--- src/rtl/game_pkg.sv ---
// Shared playfield constants, direction type and clamped-step helper
// for the player motion datapath.
package game_pkg;

  localparam int DEF_RADIUS = 35;
  localparam int DEF_X_MIN  = 0;
  localparam int DEF_X_MAX  = 639;
  localparam int DEF_Y_MIN  = 0;
  localparam int DEF_Y_MAX  = 479;

  localparam int DEF_XLO = DEF_X_MIN + DEF_RADIUS;
  localparam int DEF_XHI = DEF_X_MAX - DEF_RADIUS;
  localparam int DEF_YLO = DEF_Y_MIN + DEF_RADIUS;
  localparam int DEF_YHI = DEF_Y_MAX - DEF_RADIUS;

  typedef enum logic [1:0] {
    HOLD,
    DEC,
    INC
  } dir_t;

  // Distance-to-bound form keeps the result inside [lo,hi] without wrap.
  function automatic int clamp_step(
    input int   pos,
    input dir_t dir,
    input int   lo,
    input int   hi,
    input int   step
  );
    int r;
    r = pos;
    unique case (dir)
      DEC:     r = (pos - lo < step) ? lo : pos - step;
      INC:     r = (hi - pos < step) ? hi : pos + step;
      default: r = pos;
    endcase
    return r;
  endfunction

  function automatic int clamp_init(
    input int v,
    input int lo,
    input int hi
  );
    int r;
    r = v;
    if (v < lo) r = lo;
    if (v > hi) r = hi;
    return r;
  endfunction

endpackage

--- src/rtl/axis_stepper.sv ---
// One axis of one player: button sync, direction decode,
// clamped working position and frame-aligned display shadow.
module axis_stepper
  import game_pkg::*;
#(
  parameter int POS_W = 10,
  parameter int LO    = 35,
  parameter int HI    = 604,
  parameter int STEP  = 1,
  parameter int INIT  = 100
) (
  input  logic             clk,
  input  logic             rst_n,
  input  logic             btn_dec,
  input  logic             btn_inc,
  input  logic             move_tick,
  input  logic             frame_start,
  output logic [POS_W-1:0] pos
);

  localparam logic [POS_W-1:0] INIT_C =
    POS_W'(clamp_init(INIT, LO, HI));

  logic [1:0]       dec_s;
  logic [1:0]       inc_s;
  logic [POS_W-1:0] work;
  dir_t             dir;

  always_comb begin
    dir = HOLD;
    unique case (1'b1)
      dec_s[1] && !inc_s[1]: dir = DEC;
      inc_s[1] && !dec_s[1]: dir = INC;
      default:               dir = HOLD;
    endcase
  end

  always_ff @(posedge clk or negedge rst_n) begin
    if (!rst_n) begin
      dec_s <= '0;
      inc_s <= '0;
      work  <= INIT_C;
      pos   <= INIT_C;
    end else begin
      dec_s <= {dec_s[0], btn_dec};
      inc_s <= {inc_s[0], btn_inc};
      if (move_tick)
        work <= POS_W'(clamp_step(int'(work), dir, LO, HI, STEP));
      // shadow samples pre-tick work when both fire together
      if (frame_start)
        pos <= work;
    end
  end

endmodule

--- src/rtl/player_motion_controller.sv ---
// N-player motion controller: shared movement tick plus one
// axis_stepper per player per axis, in the vga clock domain.
module player_motion_controller
  import game_pkg::*;
#(
  parameter int NUM_PLAYERS    = 2,
  parameter int POS_W          = 10,
  parameter int PLAYER_RADIUS  = DEF_RADIUS,
  parameter int FIELD_X_MIN    = DEF_X_MIN,
  parameter int FIELD_X_MAX    = DEF_X_MAX,
  parameter int FIELD_Y_MIN    = DEF_Y_MIN,
  parameter int FIELD_Y_MAX    = DEF_Y_MAX,
  parameter int INIT_X_BASE    = 100,
  parameter int INIT_X_SPACING = 400,
  parameter int INIT_Y         = 250,
  parameter int MOVE_PERIOD    = 100000,
  parameter int STEP           = 1
) (
  input  logic                         clk,
  input  logic                         rst_n,
  input  logic [NUM_PLAYERS-1:0]       btn_up,
  input  logic [NUM_PLAYERS-1:0]       btn_down,
  input  logic [NUM_PLAYERS-1:0]       btn_left,
  input  logic [NUM_PLAYERS-1:0]       btn_right,
  input  logic                         pause,
  input  logic                         frame_start,
  output logic [NUM_PLAYERS*POS_W-1:0] pos_x,
  output logic [NUM_PLAYERS*POS_W-1:0] pos_y,
  output logic                         move_tick
);

  localparam int X_LO = FIELD_X_MIN + PLAYER_RADIUS;
  localparam int X_HI = FIELD_X_MAX - PLAYER_RADIUS;
  localparam int Y_LO = FIELD_Y_MIN + PLAYER_RADIUS;
  localparam int Y_HI = FIELD_Y_MAX - PLAYER_RADIUS;
  localparam int CW   = $clog2(MOVE_PERIOD);

  logic [CW-1:0] cnt;

  assign move_tick = !pause && (cnt == CW'(MOVE_PERIOD - 1));

  always_ff @(posedge clk or negedge rst_n) begin
    if (!rst_n) begin
      cnt <= '0;
    end else if (!pause) begin
      if (cnt == CW'(MOVE_PERIOD - 1))
        cnt <= '0;
      else
        cnt <= cnt + CW'(1);
    end
  end

  for (genvar i = 0; i < NUM_PLAYERS; i++) begin : g_player
    axis_stepper #(
      .POS_W (POS_W),
      .LO    (X_LO),
      .HI    (X_HI),
      .STEP  (STEP),
      .INIT  (INIT_X_BASE + i * INIT_X_SPACING)
    ) u_x (
      .clk         (clk),
      .rst_n       (rst_n),
      .btn_dec     (btn_left[i]),
      .btn_inc     (btn_right[i]),
      .move_tick   (move_tick),
      .frame_start (frame_start),
      .pos         (pos_x[i*POS_W +: POS_W])
    );

    axis_stepper #(
      .POS_W (POS_W),
      .LO    (Y_LO),
      .HI    (Y_HI),
      .STEP  (STEP),
      .INIT  (INIT_Y)
    ) u_y (
      .clk         (clk),
      .rst_n       (rst_n),
      .btn_dec     (btn_up[i]),
      .btn_inc     (btn_down[i]),
      .move_tick   (move_tick),
      .frame_start (frame_start),
      .pos         (pos_y[i*POS_W +: POS_W])
    );
  end

endmodule

--- config.mk ---
export PLATFORM = asap7
export DESIGN_NAME = player_motion_controller
export DESIGN_NICKNAME = d
export VERILOG_FILES = /design/src/rtl/game_pkg.sv /design/src/rtl/axis_stepper.sv /design/src/rtl/player_motion_controller.sv
export SDC_FILE = /design/constraint.sdc
export NUM_CORES = 1
export LEC_CHECK = 0
export ABC_AREA = 1
export CAP_MARGIN = 20
export CELL_PAD_IN_SITES_DETAIL_PLACEMENT = 1
export CELL_PAD_IN_SITES_GLOBAL_PLACEMENT = 2
export CORE_ASPECT_RATIO = 0.7
export CORE_MARGIN = 2.5
export CORE_UTILIZATION = 43
export CORNER = TC
export CTS_CLUSTER_DIAMETER = 50
export CTS_CLUSTER_SIZE = 30
export DETAILED_ROUTE_END_ITERATION = 6
export DONT_BUFFER_PORTS = 1
export GPL_TIMING_DRIVEN = 0
export PLACE_DENSITY = 0.8
export SETUP_SLACK_MARGIN = 20.0
export SLEW_MARGIN = 30
export SYNTH_ARGS = -nofsm -noshare
export SYNTH_HDL_FRONTEND = slang
export SYNTH_SLANG_ARGS = --single-unit
--- constraint.sdc ---
# times in ps, capacitances in fF
create_clock -name clk -period 300 [get_ports clk]
set_input_delay 45 -clock clk [delete_from_list [all_inputs] [get_ports clk]]
set_output_delay 45 -clock clk [all_outputs]
set_load 3 [all_outputs]
==> impl_metrics.env, run 1 <==
export IMPL_netlist_instances=813
export IMPL_grt_pass1_wl_um=3880
export IMPL_fin_nets=1053
export IMPL_rows=47
export IMPL_hpwl_um=1750
export IMPL_synthAdderAreaFrac_pct=0
export IMPL_vias_per_cell=6.66
export IMPL_combPwrFrac_pct=17.3
export IMPL_drive_above_1_share_pct=28.0
export IMPL_rsz0062_at_grt="yes"
export IMPL_clkPwrFrac_pct=48.4
export IMPL_p_leak_nw=109
export IMPL_yosysWarnings=1
export IMPL_die_h_um=18.1
export IMPL_port_buffers=0
export IMPL_overflow=0
export IMPL_drv_slew=0
export IMPL_drt_first_pass_iters=3
export IMPL_ys_ff_latch=113
export IMPL_grtUsageTotal_pct=7.04
export IMPL_clock_path_buffers=2
export IMPL_core_area_um2=237
export IMPL_slew_headroom_pct=19.8
export IMPL_io_pins=53
export IMPL_h_tree_depth=4
export IMPL_synth_area_leaders="DFFASRHQNx1, NOR2x1, NAND2x1"
export IMPL_cts_tree="built"
export IMPL_grt_max_degree=109
export IMPL_drc=0
export IMPL_synth_comb_area_leader="simple AND/OR/NAND/NOR gates"
export IMPL_timing_final_crit_share_pct=97.0
export IMPL_status="finished clean"
export IMPL_final_core_util_pct=54.5
export IMPL_path_class="flop to output pin"
export IMPL_grt_pass1_vias=7053
export IMPL_routed_wl_um=2470
export IMPL_yosysTopAreaCellShare_pct=40.5
export IMPL_gr_usage_m3_pct=13.5
export IMPL_synth_ff_type="DFFASRHQNx1"
export IMPL_area_growth_pct=22.0
export IMPL_power_switching_w=0.000335
export IMPL_gp_congestion=0.559
export IMPL_cts_root_buf="BUFx4"
export IMPL_peakVddDrop_uv=3550
export IMPL_max_freq_mhz=3440
export IMPL_powerDensity_mw_per_mm2=8810
export IMPL_clock_sinks=113
export IMPL_n_antenna_cell=0
export IMPL_finalHoldViolCount=0
export IMPL_initial_utilization_pct=44.6
export IMPL_grt_busiest_layer="M2"
export IMPL_ant_nets=0
export IMPL_synth_xor_area_share_pct=5.30
export IMPL_p_sw_share_pct=29.4
export IMPL_min_path_type="input pin to asynchronous set/reset pin"
export IMPL_pwr_share_seq_pct=34.3
export IMPL_die_width_um=23.8
export IMPL_wl_per_cell_um=2.16
export IMPL_worstMarginPinSlew_ps=257
export IMPL_timing_hold_ws_ps=6.95
export IMPL_syn_area_per_cell_um2=0.130
export IMPL_clk_latency_ps=86
export IMPL_yosysTopAreaCell="DFFASRHQNx1"
export IMPL_use_m2_pct=17.5
export IMPL_period_needed_ps=291
export IMPL_m4_usage_pct=1.67
export IMPL_start_kind="flop"
export IMPL_numCtsBuffers=17
export IMPL_syn_area_um2=106
export IMPL_r2r_cells=8
export IMPL_crit_required_ps=255
export IMPL_synth_distinct_cells=31
export IMPL_synth_seq_area_share_pct=40.5
export IMPL_yosys_area_share_simple_pct=27.2
export IMPL_endpoint_kind="output pin"
export IMPL_drtIter0Drc=146
export IMPL_die_area_um2=430
export IMPL_maxCapViolCount=0
export IMPL_clk_pin_slew_ps=14
export IMPL_ys_async_sr_fraction_pct=100
export IMPL_via_count=7642
export IMPL_finalSetupViolCount=0
export IMPL_arrival_ps=246
export IMPL_synth_compound_area_share_pct=19.4
export IMPL_clock_skew_final_ps=5.72
export IMPL_cp_max_fo=5
export IMPL_intPower_w=0.000803
==> kinds of logic (layout without fill, tap and decap cells) <==
family	Yosys count	in the layout
compound gates	191	191
other cells	1	113
xor+xnor	35	35
simple gates	306	307
flops	113	113
buf+inv	167	294
==> metrics by stage <==
stage / instances / TNS [ps] / area (µm²) / total power [W] / setup WS, ps
floorplan: 925 / 0 / 111 / 0.000523 / 20.3
global placement: 1019 / -320 / 114 / 0.000536 / -19.6
detailed placement: 1019 / -415 / 114 / 0.000538 / -23.8
CTS: 1120 / 0 / 126 / 0.00114 / 4.02
global route: 1147 / -4.53 / 129 / 0.00117 / -4.53
finish: 1147 / 0 / 129 / 0.00114 / 8.96
==> worst paths after layout <==
path | start | to | slack, ps
worst max-delay path | cnt[11] | move_tick | 9
worst min-delay path | rst_n | g_player[0].u_x.work[4] | 7
worst max register to register | cnt[0] | cnt[11] | 16
worst min register to register | g_player[0].u_y.dec_s[0] | g_player[0].u_y.dec_s[1] | 44
max in group asynchronous | rst_n | g_player[1].u_x.work[2] | 144
min in group clk | pause | cnt[0] | 11
==> worst max-delay path, stage by stage, from the launching register on <==
cell         delay (ps)
DFFASRHQNx1          69
NAND2x1              19
NOR2x1               18
NAND2x2              20
NOR3x2               34
==> cells in the mapped netlist (all sizes together), types with 15 or more instances <==
library cell / number
AND2: 40
AND3: 15
AO21: 60
AOI21: 58
BUF: 21
DFFASRHQN: 113
INV: 146
NAND2: 93
NAND3: 15
NOR2: 124
OA21: 20
OAI21: 45
XOR2: 33
==> per-layer routing <==
layer	wire length, µm	vias up	share of wire (%)
M7	0	-	0
M6	0	0	0
M5	50	2	2.0
M4	149	59	6.0
M3	1180	302	48
M2	1090	4405	44
M1	-	2874	-
==> power by group through the flow <==
stage / Combinational [W] / Clock (W) / Sequential, W
2_1_floorplan: 0.000124 / 0 / 0.000399
3_3_place_gp: 0.000135 / 0 / 0.000401
3_5_place_dp: 0.000137 / 0 / 0.000402
4_1_cts: 0.000187 / 0.000558 / 0.000390
5_1_grt: 0.000207 / 0.000575 / 0.000392
6_report: 0.000196 / 0.000551 / 0.000390
==> state kept, by name, indices dropped and copies added, names as in the netlist <==
register,flops
g_player.u_y.inc_s,4
g_player.u_x.work,20
g_player.u_x.dec_s,4
cnt,17
g_player.u_y.pos,20
g_player.u_y.work,20
g_player.u_x.pos,20
g_player.u_x.inc_s,4
g_player.u_y.dec_s,4
==> final cells by class <==
| class | instances | area (µm²) |
|---|---|---|
| well taps | 94 | 2.74 |
| tie cells | 113 | 4.94 |
| plain buffers | 21 | 1.69 |
| clock buffers | 26 | 5.09 |
| flip-flops and latches | 113 | 42.8 |
| inverters | 146 | 6.74 |
| repair buffers | 96 | 8.08 |
| clock inverters | 5 | 0.423 |
| fillers | 1714 | 108 |
| multi-input cells | 533 | 56.6 |
==> cell usage in the layout, fill, tap and decap left out <==
cell type | netlist | layout
INVx4 | 0 | 4
BUFx3 | 1 | 60
BUFx8 | 0 | 5
XNOR2x2 | 2 | 2
NOR2x2 | 1 | 8
AND3x1 | 15 | 14
NOR3x2 | 1 | 3
BUFx4f | 1 | 1
OAI22x1 | 3 | 3
AOI22x1 | 3 | 3
AOI211x1 | 2 | 2
NAND3x2 | 1 | 2
NAND2x1 | 92 | 80
TIEHIx1 | 1 | 113
AND2x2 | 40 | 40
AOI21x1 | 58 | 58
NOR2x1 | 123 | 116
OAI21x1 | 45 | 45
INVx3 | 1 | 2
BUFx2 | 19 | 52
DFFASRHQNx1 | 113 | 113
NAND3x1 | 14 | 13
OR4x1 | 3 | 3
AND3x2 | 0 | 1
AO21x1 | 60 | 60
OA21x2 | 20 | 20
XOR2x2 | 33 | 33
NOR3x1 | 5 | 4
INVx2 | 1 | 22
BUFx10 | 0 | 21
NAND2x2 | 1 | 13
OR3x1 | 4 | 4
BUFx6f | 0 | 3
OR2x2 | 2 | 2
AND4x1 | 4 | 4
INVx1 | 144 | 123
BUFx4 | 0 | 1
==> timing repair <==
action / 4_1_cts / 5_1_grt
setup buffers: 32 / 27
hold endpoints to repair: 122 / 0
gates cloned: 1 / 0
setup endpoints to repair: 43 / 42
hold buffers: 37 / 0
pin swaps: 12 / 26
Note: power is estimated with default switching activity, not from simulation.
==> inputs of run 2 (changes only) <==
- CELL_PAD_IN_SITES_DETAIL_PLACEMENT: 1 -> default
- CELL_PAD_IN_SITES_GLOBAL_PLACEMENT: 2 -> default
- CORE_UTILIZATION: 43 -> 61
- PLACE_DENSITY: 0.8 -> 0.76
==> impl_metrics.env, run 2 (synthesized netlist as in run 1, its figures left out) <==
export IMPL_drc=0
export IMPL_grt_max_degree=114
export IMPL_slew_headroom_pct=65.6
export IMPL_die_area_um2=332
export IMPL_p_leak_nw=107
export IMPL_grtUsageTotal_pct=7.68
export IMPL_path_class="flop to output pin"
export IMPL_period_needed_ps=292
export IMPL_clk_latency_ps=84
export IMPL_drt_first_pass_iters=4
export IMPL_rsz0062_at_grt="yes"
export IMPL_fin_nets=1041
export IMPL_maxCapViolCount=0
export IMPL_endpoint_kind="output pin"
export IMPL_overflow=0
export IMPL_finalSetupViolCount=0
export IMPL_hpwl_um=1530
export IMPL_start_kind="flop"
export IMPL_vias_per_cell=6.69
export IMPL_clock_skew_final_ps=4.94
export IMPL_peakVddDrop_uv=4850
export IMPL_r2r_cells=7
export IMPL_timing_hold_ws_ps=2.51
export IMPL_io_pins=53
export IMPL_worst_slack_ps=7.75
export IMPL_cp_max_fo=5
export IMPL_h_tree_depth=4
export IMPL_initial_utilization_pct=62.6
export IMPL_final_common_cell="INVx1"
export IMPL_pre_cts_ws_ps=-19.2
export IMPL_via_count=7501
export IMPL_status="finished clean"
export IMPL_grt_pass1_wl_um=3400
export IMPL_timing_final_crit_share_pct=97.4
export IMPL_worstMarginPinSlew_ps=110
export IMPL_drive_above_1_share_pct=26.7
export IMPL_drtIter0Drc=159
export IMPL_core_area_um2=169
export IMPL_arrival_ps=247
export IMPL_finalHoldViolCount=0
export IMPL_layoutNonFillerInstCount=1121
export IMPL_clock_sinks=113
export IMPL_crit_required_ps=255
export IMPL_final_cell_mix="INVx1, NOR2x1, DFFASRHQNx1, TIEHIx1, NAND2x1"
export IMPL_routed_wl_um=2150
export IMPL_power_w=0.00112
export IMPL_rows=40
export IMPL_port_buffers=0
export IMPL_min_path_type="input pin to asynchronous set/reset pin"
export IMPL_ant_nets=0
export IMPL_powerDensity_mw_per_mm2=8750
export IMPL_r2r_setup_slack_ps=17
export IMPL_area_growth_pct=20.8
export IMPL_wl_per_cell_um=1.92
export IMPL_r2r_start="cnt[11]"
export IMPL_clock_path_buffers=2
export IMPL_dp_cells=1005
export IMPL_cts_root_buf="BUFx4"
export IMPL_die_h_um=16.0
export IMPL_numCtsBuffers=17
export IMPL_die_width_um=20.7
export IMPL_cts_tree="built"
export IMPL_r2r_end="g_player[0].u_x.work[1]"
export IMPL_max_freq_mhz=3420
export IMPL_n_antenna_cell=0
export IMPL_drv_slew=0
export IMPL_clk_pin_slew_ps=14
export IMPL_gp_congestion=0.557
export IMPL_grt_pass1_vias=6813
[run 2: cell types whose count changed in the layout (fill, tap and decap cells not counted), sizes merged]
cell,previous run,this run
BUF,143,130
INV,151,152
[run 2: metrics by stage]
step           setup TNS [ps]  util (%)  instance area (µm²)
5_1_grt                 -4.12      75.6                  128
6_report                    0      75.6                  128
2_1_floorplan               0         -                  111
4_1_cts                     0      73.7                  125
3_3_place_gp             -192      67.0                  113
3_5_place_dp             -322      67.0                  113
[run 2: worst max-delay path by stage]
stage	from	endpoint	slack [ps]	depth (start not counted)
6_report	cnt[11]	move_tick	8	4
3_3_place_gp	cnt[9]	g_player[1].u_y.work[4]	-16	6
5_1_grt	cnt[11]	move_tick	-4	4
2_1_floorplan	cnt[11]	g_player[1].u_y.work[3]	20	7
4_1_cts	cnt[0]	move_tick	13	3
3_5_place_dp	cnt[9]	g_player[1].u_y.work[4]	-19	6
[run 2: repair_timing]
item,CTS,global route
endpoints found under the hold margin,122,43
gates cloned,1,0
hold buffers,35,1
setup buffers,28,19
pin swaps,11,12
endpoints found under the setup margin,43,37
[run 2: where the power goes]
group          total (W)  internal, W  switching, W  leakage (nW)
logic           0.000198    0.0000836      0.000115          79.2
registers       0.000391     0.000369     0.0000211          20.0
clock network   0.000529     0.000338      0.000192          7.71
total            0.00112     0.000791      0.000327           107
[run 2: worst max-delay path, cell delays in order (launching register included)]
cell and delay, ps:
DFFASRHQNx1 67, NAND2x1 21, NOR2x1 20, NAND2x2 21
NOR3x2 31
[run 2: cell type report]
cell class	instances	area [µm²]
multi-input combinational	533	56.8
timing repair buffer	84	7.28
clock buffer	25	4.86
inverter	146	6.63
sequential	113	42.8
clock inverter	6	0.496
tap	80	2.33
buffer	21	1.69
tie	113	4.94
fill	859	41.3
[run 2: routing by layer]
| metal | wire length [µm] | up-vias | track usage (%) |
|---|---|---|---|
| M7 | 0 | - | 0 |
| M6 | 0 | 0 | 0 |
| M5 | 48 | 0 | 1.66 |
| M4 | 219 | 68 | 2.35 |
| M3 | 1080 | 445 | 15.4 |
| M2 | 802 | 4138 | 17.9 |
| M1 | - | 2850 | - |
==> inputs of run 3 (changes only) <==
--- a/config.mk
+++ b/config.mk
@@ -9,3 +9,3 @@
 export CAP_MARGIN = 20
-export CORE_ASPECT_RATIO = 0.7
+export CORE_ASPECT_RATIO = 2
 export CORE_MARGIN = 2.5
==> constraint.sdc (replaced) <==
# times in ps, capacitances in fF
create_clock -name clk -period 300 [get_ports clk]
set_input_delay 90 -clock clk [delete_from_list [all_inputs] [get_ports clk]]
set_output_delay 90 -clock clk [all_outputs]
set_load 3 [all_outputs]
==> impl_metrics.env, run 3 (synthesized netlist as in run 1, its figures left out) <==
export IMPL_status="finished, violations left"
export IMPL_failed_checks="negative setup slack"
export IMPL_p_leak_nw=106
export IMPL_cts_root_buf="BUFx4"
export IMPL_arrival_ps=244
export IMPL_clock_path_buffers=2
export IMPL_max_stage_delay_ps=68
export IMPL_max_freq_mhz=2990
export IMPL_rows=68
export IMPL_wl_m4_um=163
export IMPL_period_needed_ps=334
export IMPL_path_class="flop to output pin"
export IMPL_fin_nets=1015
export IMPL_overflow=0
export IMPL_finalSetupViolCount=2
export IMPL_cp_max_fo=5
export IMPL_ant_nets=0
export IMPL_min_path_type="input pin to flop"
export IMPL_powerDensity_mw_per_mm2=8490
export IMPL_worstMarginPinSlew_ps=182
export IMPL_wl_per_cell_um=1.92
export IMPL_hpwl_um=1630
export IMPL_postPlaceCellArea_um2=115
export IMPL_worst_slack_ps=-34.2
export IMPL_area_growth_pct=21.0
export IMPL_core_area_um2=170
export IMPL_combPwrFrac_pct=18.3
export IMPL_clock_skew_final_ps=5.88
export IMPL_finalHoldViolCount=0
export IMPL_initial_utilization_pct=62.4
export IMPL_drt_m2_wl_um=661
export IMPL_clkPwrFrac_pct=45.8
export IMPL_grt_pass1_wl_um=3480
export IMPL_maxCapViolCount=0
export IMPL_clock_sinks=113
export IMPL_rsz0062_at_grt="yes"
export IMPL_wl_m3_um=1340
export IMPL_grtUsageTotal_pct=7.85
export IMPL_design_area_um2=128
export IMPL_pwr_share_seq_pct=35.9
export IMPL_port_buffers=0
export IMPL_power_switching_w=0.000341
export IMPL_drive_above_1_share_pct=26.0
export IMPL_routed_wl_um=2210
export IMPL_h_tree_depth=4
export IMPL_gp_congestion=0.551
export IMPL_vias_per_cell=6.29
export IMPL_power_w=0.00109
export IMPL_cp_slowest_cell="DFFASRHQNx1"
export IMPL_n_antenna_cell=0
export IMPL_clk_pin_slew_ps=15
export IMPL_final_cell_mix="INVx1, NOR2x1, DFFASRHQNx1, TIEHIx1, NAND2x1"
export IMPL_drv_slew=0
export IMPL_crit_chain="NOR2x2 -> NAND3x2 -> NOR3x2"
export IMPL_peakVddDrop_uv=4090
export IMPL_start_kind="flop"
export IMPL_clk_latency_ps=84
export IMPL_grt_pass1_vias=7078
export IMPL_drc=0
export IMPL_p_sw_share_pct=31.4
export IMPL_die_width_um=14.3
export IMPL_die_area_um2=338
export IMPL_io_pins=53
export IMPL_timing_hold_ws_ps=7.50
export IMPL_crit_required_ps=210
export IMPL_die_h_um=23.6
export IMPL_drtIter0Drc=81
export IMPL_via_count=7244
export IMPL_cts_tree="built"
export IMPL_intPower_w=0.000745
export IMPL_path_buf_inv=0
export IMPL_endpoint_kind="output pin"
export IMPL_slew_headroom_pct=43.1
export IMPL_timing_final_crit_share_pct=111
export IMPL_critPathTopFamily="simple AND/OR/NAND/NOR gates"
export IMPL_drt_first_pass_iters=4
export IMPL_grt_max_degree=88
export IMPL_final_common_cell="INVx1"
export IMPL_numCtsBuffers=17
-- run 3: routing by layer --
| metal | track usage [%] | part of all wire [%] | up-vias |
|---|---|---|---|
| M4 | 2.08 | 7.4 | 43 |
| M5 | 1.97 | 2.2 | 0 |
| M2 | 13.2 | 30 | 4038 |
| M1 | - | - | 2797 |
| M7 | 0 | 0 | - |
| M3 | 20.0 | 60 | 366 |
| M6 | 0 | 0 | 0 |
-- run 3: layout make-up --
type / count / area, µm²
sequential: 113 / 42.8
buffer: 21 / 1.79
multi-input combinational: 533 / 57.6
tie: 113 / 4.94
timing repair buffer: 58 / 5.21
clock inverter: 10 / 0.919
tap: 136 / 3.97
fill: 847 / 41.5
inverter: 146 / 6.66
clock buffer: 22 / 4.10
-- run 3: timing repair --
| item | CTS | global route |
|---|---|---|
| endpoints found under the hold margin | 95 | 0 |
| setup endpoints to repair | 44 | 38 |
| pin swaps | 15 | 11 |
| hold buffers | 10 | 0 |
| setup buffers | 28 | 20 |
| cloned | 1 | 0 |
-- run 3: stage by stage --
step / TNS (ps) / utilization (%) / setup WS, ps / instances
2_1_floorplan: -1.32 / - / -0.658 / 925
3_3_place_gp: -672 / 67.8 / -34.9 / 1061
3_5_place_dp: -775 / 67.8 / -38.0 / 1061
4_1_cts: -36.5 / 73.5 / -36.5 / 1132
5_1_grt: -99.6 / 75.5 / -46.3 / 1152
6_report: -35.2 / 75.5 / -34.2 / 1152
-- run 3: power by group through the flow --
stage | registers, W | clock network (W) | logic, W
final | 0.000390 | 0.000497 | 0.000199
after global routing | 0.000392 | 0.000520 | 0.000207
after CTS | 0.000390 | 0.000503 | 0.000182
after detailed placement | 0.000402 | 0 | 0.000137
after global placement | 0.000401 | 0 | 0.000135
after floorplan | 0.000399 | 0 | 0.000125
-- run 3: final timing paths --
kind / startpoint / to / slack (ps) / depth (start not counted)
setup / recovery: cnt[9] / move_tick / -34 / 3
hold / removal: btn_left[1] / g_player[1].u_x.dec_s[0] / 7 / 1
setup reg to reg: cnt[1] / g_player[1].u_y.work[8] / -1 / 11
hold reg to reg: g_player[1].u_y.inc_s[0] / g_player[1].u_y.inc_s[1] / 44 / 1
max in group asynchronous: rst_n / g_player[0].u_y.work[1] / 174 / 1
min in group asynchronous: rst_n / g_player[1].u_y.work[2] / 18 / 1
